### config.mk
export PLATFORM = ihp-sg13g2
export DESIGN_NAME = pipeline_hazard_ctrl
export DESIGN_NICKNAME = d
export VERILOG_FILES = /design/src/rtl/pipeline_hazard_ctrl.sv
export SDC_FILE = /design/constraint.sdc
export NUM_CORES = 1
export LEC_CHECK = 0
export ABC_AREA = 0
export BUFFER_PORTS_ARGS = -buffer_cell sg13g2_buf_4
export CELL_PAD_IN_SITES_DETAIL_PLACEMENT = 1
export CELL_PAD_IN_SITES_GLOBAL_PLACEMENT = 1
export CORE_MARGIN = 35
export CORE_UTILIZATION = 22
export DETAILED_ROUTE_END_ITERATION = 10
export PLACE_DENSITY = 0.84
export SLEW_MARGIN = 25
export SYNTH_ARGS = -nofsm -noshare
export SYNTH_HDL_FRONTEND = slang
export SYNTH_SLANG_ARGS = --single-unit
### constraint.sdc
create_clock -name clk -period 0.9 [get_ports clk]
set_input_delay 0.09 -clock clk [delete_from_list [all_inputs] [get_ports clk]]
set_output_delay 0.09 -clock clk [all_outputs]
set_load 0.01 [all_outputs]
### src/rtl/pipeline_hazard_ctrl.sv
// Hazard/control-select sequencer for the 5-stage MIPS pipeline: stalls, redirects, forwarding selects.
// Optional statistics counters are enabled by defining HAZARD_STATS_EN.
module pipeline_hazard_ctrl #(
  parameter int REG_AW = 5,
  parameter int CNT_W  = 32
) (
  input  logic              clk,
  input  logic              rst_n,
  input  logic [REG_AW-1:0] id_rs,
  input  logic [REG_AW-1:0] id_rt,
  input  logic              id_uses_rt,
  input  logic              id_branch,
  input  logic              id_branch_taken,
  input  logic              id_jump,
  input  logic [REG_AW-1:0] ex_rs,
  input  logic [REG_AW-1:0] ex_rt,
  input  logic [REG_AW-1:0] ex_dst,
  input  logic              ex_reg_write,
  input  logic              ex_mem_read,
  input  logic [REG_AW-1:0] mem_dst,
  input  logic              mem_reg_write,
  input  logic              mem_mem_read,
  input  logic [REG_AW-1:0] wb_dst,
  input  logic              wb_reg_write,
  input  logic              ext_stall,
  output logic              pc_write,
  output logic              ifid_write,
  output logic              ifid_flush,
  output logic              idex_bubble,
  output logic [1:0]        pc_src,
  output logic [1:0]        fwd_a,
  output logic [1:0]        fwd_b,
  output logic [CNT_W-1:0]  stall_cycles,
  output logic [CNT_W-1:0]  flush_count
);

  typedef enum logic {RUN, STALL} state_t;

  state_t     state, state_next;
  logic [1:0] rem, rem_next;
  logic       ex_br_hit, mem_br_hit, ex_use_hit;
  logic [1:0] need;

  // $0 is hardwired to zero, so it never creates a dependence
  function automatic logic reg_hit(input logic [REG_AW-1:0] dst, input logic [REG_AW-1:0] src);
    return (dst != '0) && (dst == src);
  endfunction

  always_comb begin
    ex_br_hit  = id_branch && (reg_hit(ex_dst, id_rs) || reg_hit(ex_dst, id_rt));
    mem_br_hit = id_branch && (reg_hit(mem_dst, id_rs) || reg_hit(mem_dst, id_rt));
    ex_use_hit = reg_hit(ex_dst, id_rs) || (id_uses_rt && reg_hit(ex_dst, id_rt));
    need = 2'd0;
    if (ex_mem_read && ex_br_hit)       need = 2'd2;
    else if (ex_reg_write && ex_br_hit) need = 2'd1;
    else if (mem_mem_read && mem_br_hit) need = 2'd1;
    else if (ex_mem_read && ex_use_hit) need = 2'd1;
  end

  always_ff @(posedge clk or negedge rst_n) begin
    if (!rst_n) begin
      state <= RUN;
      rem   <= 2'd0;
    end else begin
      state <= state_next;
      rem   <= rem_next;
    end
  end

  // ext_stall freezes everything; a running stall countdown is never re-decided
  always_comb begin
    state_next  = state;
    rem_next    = rem;
    pc_write    = 1'b1;
    ifid_write  = 1'b1;
    ifid_flush  = 1'b0;
    idex_bubble = 1'b0;
    pc_src      = 2'b00;
    if (!rst_n) begin
      pc_write    = 1'b0;
      ifid_write  = 1'b0;
      idex_bubble = 1'b1;
    end else if (ext_stall) begin
      pc_write   = 1'b0;
      ifid_write = 1'b0;
    end else if (state == STALL) begin
      pc_write    = 1'b0;
      ifid_write  = 1'b0;
      idex_bubble = 1'b1;
      if (rem <= 2'd1) begin
        rem_next   = 2'd0;
        state_next = RUN;
      end else begin
        rem_next = rem - 2'd1;
      end
    end else if (need != 2'd0) begin
      pc_write    = 1'b0;
      ifid_write  = 1'b0;
      idex_bubble = 1'b1;
      if (need == 2'd2) begin
        state_next = STALL;
        rem_next   = 2'd1;
      end
    end else if (id_jump) begin
      pc_src     = 2'b10;
      ifid_flush = 1'b1;
    end else if (id_branch && id_branch_taken) begin
      pc_src     = 2'b01;
      ifid_flush = 1'b1;
    end
  end

  always_comb begin
    fwd_a = 2'b00;
    fwd_b = 2'b00;
    if (rst_n) begin
      if (mem_reg_write && reg_hit(mem_dst, ex_rs))     fwd_a = 2'b10;
      else if (wb_reg_write && reg_hit(wb_dst, ex_rs))  fwd_a = 2'b01;
      if (mem_reg_write && reg_hit(mem_dst, ex_rt))     fwd_b = 2'b10;
      else if (wb_reg_write && reg_hit(wb_dst, ex_rt))  fwd_b = 2'b01;
    end
  end

`ifdef HAZARD_STATS_EN
  // Outside reset idex_bubble is only ever raised by a hazard stall
  always_ff @(posedge clk or negedge rst_n) begin
    if (!rst_n) begin
      stall_cycles <= '0;
      flush_count  <= '0;
    end else begin
      if (idex_bubble) stall_cycles <= stall_cycles + CNT_W'(1);
      if (ifid_flush)  flush_count  <= flush_count + CNT_W'(1);
    end
  end
`else
  assign stall_cycles = '0;
  assign flush_count  = '0;
`endif

endmodule
=== Yosys cells after proc, flatten, opt, wreduce, memory -nomap -nowiden ===
Index checks and enable logic that the tools add are counted.

* Equal/unequal tests: 9
* Muxes and demuxes: 38
* Reduce and logical (&&, ||, !) cells: 31
* Bitwise operators: 1
* $lt $le $gt $ge: 1
* Add/sub/neg operators: 1

{| class="wikitable"
|+ Operators with widths
! cell !! count
|-
| $eq 5x5->1 || 8
|-
| $mux 2 || 14
|-
| $mux 1 || 24
|-
| $logic_and 1x1->1 || 20
|-
| $reduce_bool 5->1 || 3
|-
| $reduce_bool 2->1 || 3
|-
| $reduce_and 4->1 || 1
|-
| $logic_or 1x1->1 || 3
|-
| $eq 2x2->1 const B || 1
|-
| $le 2x1->1 const B || 1
|-
| $reduce_and 2->1 || 1
|-
| $sub 2x1->2 const B || 1
|-
| $not 1->1 || 1
|}

* Register bits: 3
* Output and inout port bits: 74

=== Longest topological paths before layout ===
Gate-level depths: netlist of run 1.

* Depth in word-level cells: 14
* Depth in mapped cells: 7

=== Worst setup path before layout of run 1 ===
OpenSTA, ideal clock, no wires.

* Path type: input-to-output
* Start: input port ex_dst[4]
* End: output port pc_write
* Stages: 7
* Path slack: -0.156 ns
* Data required time: 0.810 ns
* Arrival: 0.966 ns
* Path through: nor4_2 -> a221oi_1 -> a22oi_1 -> nor3_1 -> or2_1 -> nor3_1 -> buf_1

* Word-level cells in the longest chain between the ends: 14

{| class="wikitable"
|+ RTL lines
! what !! line !! source
|-
| from (decl) || 17 || <nowiki>input logic [REG_AW-1:0] ex_dst,</nowiki>
|-
| $eq 5x5->1 or $reduce_bool 5->1 (tied branches) || 46 || <nowiki>return (dst != '0) && (dst == src);</nowiki>
|-
| $logic_and 1x1->1 || 46 ||
|-
| $logic_and 1x1->1 || 52 || <nowiki>ex_use_hit = reg_hit(ex_dst, id_rs) || (id_uses_rt && reg_hit(ex_dst, id_rt));</nowiki>
|-
| $logic_or 1x1->1 || 52 ||
|-
| $logic_and 1x1->1 || 57 || <nowiki>else if (ex_mem_read && ex_use_hit) need = 2'd1;</nowiki>
|-
| $mux 1 || 57 ||
|-
| $mux 1 || 56 || <nowiki>else if (mem_mem_read && mem_br_hit) need = 2'd1;</nowiki>
|-
| $mux 1 || 55 || <nowiki>else if (ex_reg_write && ex_br_hit) need = 2'd1;</nowiki>
|-
| $mux 2 (*) || 54 || <nowiki>if (ex_mem_read && ex_br_hit) need = 2'd2;</nowiki>
|-
| $reduce_bool 2->1 (*) || 96 || <nowiki>end else if (need != 2'd0) begin</nowiki>
|-
| $mux 1 (*) (4 in series) || -- ||
|-
| to (decl) || 26 || <nowiki>output logic pc_write,</nowiki>
|}

Every way passes the cells marked *; elsewhere a longest branch is shown, timed or not.

=== Worst setup path in the final report of run 1 ===
* Start: input port ex_dst[4]
* End: output port pc_src[1]

* Word-level cells in the longest chain between the ends: 14

{| class="wikitable"
|+ RTL lines
! what !! line !! source
|-
| $eq 5x5->1 or $reduce_bool 5->1 (tied branches) || 46 ||
|-
| $logic_and 1x1->1 || 46 ||
|-
| $logic_and 1x1->1 || 52 ||
|-
| $logic_or 1x1->1 || 52 ||
|-
| $logic_and 1x1->1 || 57 ||
|-
| $mux 1 || 57 ||
|-
| $mux 1 || 56 ||
|-
| $mux 1 || 55 ||
|-
| $mux 2 (*) || 54 ||
|-
| $reduce_bool 2->1 (*) || 96 ||
|-
| $mux 2 (*) || 96 ||
|-
| $mux 2 (*) || 86 || <nowiki>end else if (state == STALL) begin</nowiki>
|-
| $mux 2 (*) || 83 || <nowiki>end else if (ext_stall) begin</nowiki>
|-
| $mux 2 (*) || 79 || <nowiki>if (!rst_n) begin</nowiki>
|-
| to (decl) || 30 || <nowiki>output logic [1:0] pc_src,</nowiki>
|}

Marked as above.

==> results of run 1 <==
-- kinds of logic after synthesis --
group	count (synthesis)	share of synthesized area, %
other cells	1	0.4020
xor+xnor	38	30.55
mux	1	1.005
buf+inv	71	28.04
compound gates	15	8.338
flops	3	8.141
simple gates	44	23.52
-- per-layer routing --
layer	track usage [%]	part of all wire [%]	vias up	wire, µm
Metal4	0	0.34	0	31
Metal3	7.512	44	8	4091
Metal1	-	-	641	-
Metal5	0	0	-	0
Metal2	11.59	55	528	5113
-- worst paths after layout --
| check | start | to | slack (ps) | cells after the start |
|---|---|---|---|---|
| worst min-delay path | ext_stall | rem[1] | 200 | 3 |
| min in group asynchronous | rst_n | state | 210 | 2 |
| worst min register to register | rem[1] | rem[1] | 290 | 2 |
| worst max-delay path | ex_dst[4] | pc_src[1] | -270 | 8 |
| worst max register to register | state | rem[0] | 170 | 3 |
| max in group asynchronous | rst_n | rem[1] | 530 | 3 |
-- per-stage QoR --
step / power (mW) / hold WS [ps] / cells / setup TNS [ps]
5_1_grt: 1.096 / 214.2 / 268 / -3018
3_3_place_gp: 0.7460 / 277.5 / 261 / -2712
4_1_cts: 0.9821 / 201.0 / 270 / -2334
2_1_floorplan: 0.5583 / 187.0 / 236 / -134.3
6_report: 1.020 / 203.5 / 268 / -1926
3_5_place_dp: 0.7613 / 280.2 / 261 / -2975
-- power breakdown --
group | total (mW) | switching [mW] | internal, mW
registers | 0.285 | 0.0368 | 0.248
clock network | 0.167 | 0.0430 | 0.124
logic | 0.568 | 0.276 | 0.293
total | 1.02 | 0.355 | 0.665
-- registers in the layout, summed over array words and instances, names as in the netlist --
name,flops
state,1
rem,2
-- layout by cell type (no fill, tap or decap), drive strengths merged --
cell | netlist | layout
or2 | 4 | 4
a221oi | 2 | 2
nand3b | 1 | 1
nand2 | 4 | 4
nor4 | 10 | 10
or4 | 1 | 1
nand2b | 3 | 3
a21oi | 9 | 9
a22oi | 2 | 2
o21ai | 2 | 2
nor2b | 1 | 1
inv | 5 | 6
nand3 | 7 | 7
nor3 | 8 | 8
nor2 | 3 | 3
xnor2 | 12 | 12
dfrbpq | 3 | 3
and2 | 2 | 2
buf | 66 | 97
tielo | 1 | 64
xor2 | 26 | 26
mux2 | 1 | 1
-- repair_timing --
action | 4_1_cts | 5_1_grt
setup endpoints to repair | 13 | 13
resized for setup | 24 | 7
setup buffers | 6 | 1
pin swaps | 14 | 10
-- worst max-delay path: stages --
cell	delay [ps]
buf_16	60
nor4_2	160
a221oi_1	120
a22oi_1	130
nor3_2	60
or2_1	130
nor4_1	170
buf_4	160
-- area by class of cell --
class	instances	area, µm²	area share (%)
timing repair buffer	94	1321	40.27
multi-input combinational	98	1272	38.77
tie	64	464.5	14.16
sequential	3	147.0	4.480
clock buffer	3	43.55	1.327
inverter	5	27.22	0.8296
clock inverter	1	5.443	0.1659
==> metrics.md, run 1 <==
| Metric | Value |
|---|---|
| Status | `finished with violations` |
| Failing checks | `negative setup slack` |
| Cell with the most instances after synthesis | `buf_1` |
| Number of diodes | `0` |
| Pleak | `283.2 nW` |
| Vias per cell | `4.392` |
| Crit-path max FO | `3` |
| Synth top area share | `26.53%` |
| DRT antenna net count | `0` |
| Site Rows | `23` |
| Clk_skew | `0.5312 ps` |
| Unique masters post-synth | `23` |
| Clock transition at path regs | `30 ps` |
| Die Width | `160.6 µm` |
| Drt initial violations | `37` |
| Gr usage total | `4.671%` |
| Max-cap violations | `0` |
| Slew @ Worst Pin | `177.4 ps` |
| Clock Sinks | `3` |
| GRT overflow | `0` |
| Synth cell count leaders | `66 x buf_1, 26 x xor2_1, 12 x xnor2_1` |
| Initial antenna violation count | `0` |
| WS Path Type | `input pin to output port` |
| CTS tree | `built` |
| Fillcell total | `598` |
| Post-synth top area cell | `buf_1` |
| # DRC | `0` |
| Dpl ws | `-278.1 ps` |
| I/O pin count | `121` |
| Slew Viols, Final | `0` |
| Peak Freq | `0.8537 GHz` |
| Fin area | `3280 µm²` |
| Share of layout cells above drive strength 1 | `30.60%` |
| Gate Count Post-Synth | `173` |
| Global-route wire length before repair | `12510 µm` |
| Largest net degree at the start of global routing | `8` |
| Final worst setup slack | `-271.4 ps` |
| CORE AREA | `7845 µm²` |
| Setup violators final | `13` |
| CTS Hold Bufs | `0` |
| DRT Wirelength | `9235 µm` |
| RSZ-0062 raised after global routing | `true` |
| Cell area after synthesis | `1805 µm²` |
| Die Area | `25790 µm²` |
| Tap cells | `0` |
| Minimum clock period | `1171 ps` |
| Routability cong. | `0.5763` |
| Worst-case vdd ir drop | `0.004803 V` |
| Finished Core Util | `41.81%` |
| Rel. slew slack | `92.93%` |
| Number of global-route vias before repair | `1357` |
| Area Overhead vs Synth | `81.71%` |
| Synth Register Bits | `3` |
| Clk root buf | `buf_4` |
| Initial Utilization | `23.01%` |
| Die Height | `160.6 µm` |
| Ranking of synthesized cells by area | `buf_1 27%, xor2_1 21%, xnor2_1 9.6%` |
| CP required | `810 ps` |
| Placed cell areas | `2907 µm²` |
| Pins over their fanout limit | `0` |
| Synth warn | `1` |
| Worst Setup Start Kind | `input pin` |
| Min-delay worst type | `input pin to flip-flop` |
| Routed wire per std cell | `34.46 µm` |
| H-tree levels | `1` |
| WP data arrival | `1080 ps` |
| Dpl hpwl | `8096 µm` |
| Syn_area_per_cell | `10.44 µm²` |
| Via count | `1177` |
| Post-synth top flop | `dfrbpq_1` |
| Drt pass-1 iters | `4` |
| Fin. Hold Viols | `0` |
| NumNets Final | `316` |
| CP Capture Type | `output port` |
| Clock Path Buffers | `2` |
| CTS buffer count | `3` |
| Clock latency on the worst-skew pair | `150 ps` |
| Seq/Total Area, Yosys | `8.141%` |
| Final Cycle Share | `130.2%` |
| PwrDens | `311.0 nW/µm²` |
| Port buffer count | `56` |
Power figures use the tool's default switching activity.
==> run 2, diff against run 1 <==
- BUFFER_PORTS_ARGS: -buffer_cell sg13g2_buf_4 -> -buffer_cell sg13g2_buf_2
- SKIP_LAST_GASP: not set -> 1
==> run 2 against run 1 <==
The flow still finishes with violations (negative setup slack). Core utilization down 2.9 points. Critical path depth up 1. Non-clock buffer count down 1. Hold slack better by 9.3 ps. Cell area down 7.0%. Cell count down 0.37%. Die area unchanged. Combinational power down 3.7%. Clock power up 3%. Count of clock-buffer cells in the layout unchanged. Register-to-register slack better by 40 ps. Critical endpoint is now pc_src[0]. Largest cell class is now multi-input gates. Highest routed layer unchanged.
==> metrics.md, run 2 (synthesized netlist as in run 1, its figures left out) <==
| Metric | Value |
|---|---|
| GRT overflow | `0 (unchanged)` |
| Clk_skew | `1.291 ps (was 0.5312 ps)` |
| Max-cap violations | `0 (unchanged)` |
| Port buffer count | `56 (unchanged)` |
| Final Cycle Share | `132.6% (was 130.2%)` |
| CORE AREA | `7845 µm² (unchanged)` |
| Max reg flops | `2 (unchanged)` |
| # DRC | `0 (unchanged)` |
| Finished Core Util | `38.88% (was 41.81%)` |
| DRT antenna net count | `0 (unchanged)` |
| PwrDens | `328.6 nW/µm² (was 311.0 nW/µm²)` |
| Number of diodes | `0 (unchanged)` |
| Minimum clock period | `1193 ps (was 1171 ps)` |
| Gr usage total | `4.637% (was 4.671%)` |
| Dpl ws | `-297.8 ps (was -278.1 ps)` |
| Regs by FF count | `rem (2), state (1) (unchanged)` |
| WP data arrival | `1100 ps (was 1080 ps)` |
| Initial Utilization | `23.01% (unchanged)` |
| Flop2flop setup slack | `210 ps (was 170 ps)` |
| Clock latency on the worst-skew pair | `150 ps (about the same)` |
| Global-route wire length before repair | `12440 µm (was 12510 µm)` |
| Slew @ Worst Pin | `202.9 ps (was 177.4 ps)` |
| DR WL Metal3 | `4066 µm (was 4091 µm)` |
| CTS buffer count | `3 (unchanged)` |
| Placed cell areas | `2602 µm² (was 2907 µm²)` |
| Slew Viols, Final | `0 (unchanged)` |
| Die Height | `160.6 µm (unchanged)` |
| DR top layer | `Metal4 (unchanged)` |
| CP Capture Type | `output port (unchanged)` |
| Fin area | `3050 µm² (was 3280 µm²)` |
| Fin. Hold Viols | `0 (unchanged)` |
| Routability cong. | `0.5739 (was 0.5763)` |
| Drt initial violations | `55 (was 37)` |
| Commonest non-fill, non-tap cell in the layout | `tielo (unchanged)` |
| Peak Freq | `0.8382 GHz (was 0.8537 GHz)` |
| WS Path Type | `input pin to output port (unchanged)` |
| NumNets Final | `315 (was 316)` |
| Dpl hpwl | `8391 µm (was 8096 µm)` |
| Origin of the worst setup path | `ex_dst[2] (was ex_dst[4])` |
| Setup violators final | `13 (unchanged)` |
| Reg2reg end | `rem[1] (was rem[0])` |
| Pins over their fanout limit | `0 (unchanged)` |
| Failing checks | `negative setup slack (unchanged)` |
| CP required | `810 ps (about the same)` |
| Fin Setup TNS | `-2038 ps (was -1926 ps)` |
| Clock Sinks | `3 (unchanged)` |
| Largest net degree at the start of global routing | `9 (was 8)` |
| Critical Path Max Stage Delay | `180 ps (was 170 ps)` |
| Biggest register | `rem (unchanged)` |
| Placed insts | `260 (was 261)` |
| Clock Path Buffers | `2 (unchanged)` |
| Worst reg2reg path startpoint | `state (unchanged)` |
| Crit-path max FO | `3 (unchanged)` |
| Slowest stage cell, crit path | `nor4_2 (was nor4_1)` |
| Die Area | `25790 µm² (unchanged)` |
| Number of global-route vias before repair | `1396 (was 1357)` |
| Die Width | `160.6 µm (unchanged)` |
| Tap cells | `0 (unchanged)` |
| Final worst setup slack | `-293.1 ps (was -271.4 ps)` |
| RSZ-0062 raised after global routing | `true (unchanged)` |
| Routed wire per std cell | `34.85 µm (was 34.46 µm)` |
| Most frequent cells in the layout | `64 x tielo, 53 x buf_2, 27 x buf_1, 26 x xor2_1, 12 x xnor2_1 (was 64 x tielo, 53 x buf_4, 32 x buf_1, 26 x xor2_1, 12 x xnor2_1)` |
| Worst-case vdd ir drop | `0.004431 V (was 0.004803 V)` |
| Via count | `1207 (was 1177)` |
| Clk root buf | `buf_4 (unchanged)` |
| Share of layout cells above drive strength 1 | `34.46% (was 30.60%)` |
| Area Overhead vs Synth | `68.94% (was 81.71%)` |
| Ordered cell list for the critical path | `buf_16 > nor4_2 > a221oi_1 > a22oi_1 > nor3_2 > or2_1 > buf_8 > nor4_2 > buf_2 (was buf_16 > nor4_2 > a221oi_1 > a22oi_1 > nor3_2 > or2_1 > nor4_1 > buf_4)` |
| Site Rows | `23 (unchanged)` |
| Hold_sp | `ext_stall (unchanged)` |
| Clock transition at path regs | `30 ps (about the same)` |
| Min-delay worst type | `input pin to flip-flop (unchanged)` |
| Initial antenna violation count | `0 (unchanged)` |
| Pleak | `290.3 nW (was 283.2 nW)` |
| Wire length on Metal2 | `5146 µm (was 5113 µm)` |
| Vias per cell | `4.521 (was 4.392)` |
| I/O pin count | `121 (unchanged)` |
| Worst Setup Start Kind | `input pin (unchanged)` |
| Post-route insts no fill | `267 (was 268)` |
| Rel. slew slack | `91.91% (was 92.93%)` |
| Drt pass-1 iters | `4 (unchanged)` |
| DRT Wirelength | `9306 µm (was 9235 µm)` |
| H-tree levels | `1 (unchanged)` |
| Worst r2r path cells | `2 (was 3)` |
| Routed length on Metal4 | `94 µm (was 31 µm)` |
| CTS tree | `built (unchanged)` |
| Crit-path most repeated cell | `nor4_2` |
| CTS Hold Bufs | `0 (unchanged)` |
| Crit path capture | `pc_src[0] (was pc_src[1])` |
| Status | `finished with violations (unchanged)` |
run 2: per-stage QoR:
stage	hold WS, ps	total power, mW
floorplan	187.0	0.5583
global placement	274.8	0.6894
detailed placement	295.4	0.7126
CTS	205.9	0.9556
global route	234.8	1.080
finish	212.8	1.002
run 2: cell type report:
| class | count | area [µm²] |
|---|---|---|
| multi-input combinational | 98 | 1301 |
| tie | 64 | 464.5 |
| inverter | 5 | 27.22 |
| fill | 621 | 4795 |
| clock buffer | 3 | 43.55 |
| timing repair buffer | 93 | 1061 |
| clock inverter | 1 | 5.443 |
| sequential | 3 | 147.0 |
run 2: repair_timing:
item,4_1_cts,5_1_grt
endpoints found under the hold margin,0,0
resized for setup,29,11
pin swaps,12,15
endpoints found under the setup margin,13,13
setup buffers,1,3
run 2: power breakdown:
part	switching, mW	internal [mW]
registers	0.0366	0.248
clock network	0.0471	0.124
logic	0.287	0.260
total	0.370	0.632
run 2: worst min-delay path by stage:
stage | cells after the start | slack (ps) | to
after floorplan | 0 | 190 | rem[0]
after global placement | 2 | 270 | rem[1]
after detailed placement | 2 | 300 | rem[1]
after CTS | 3 | 210 | rem[1]
after global routing | 3 | 230 | rem[1]
final | 3 | 210 | rem[1]
run 2: layer usage:
layer	up-vias	track usage, %
Metal5	-	0
Metal4	0	0
Metal3	17	7.632
Metal2	557	11.28
Metal1	633	-
run 2: worst max-delay path: cells and delay by family:
kind | cells | cell delay (ps)
AO/OA/AOI/OAI | 2 | 280
buffers and inverters | 3 | 270
AND/OR/NAND/NOR | 4 | 460
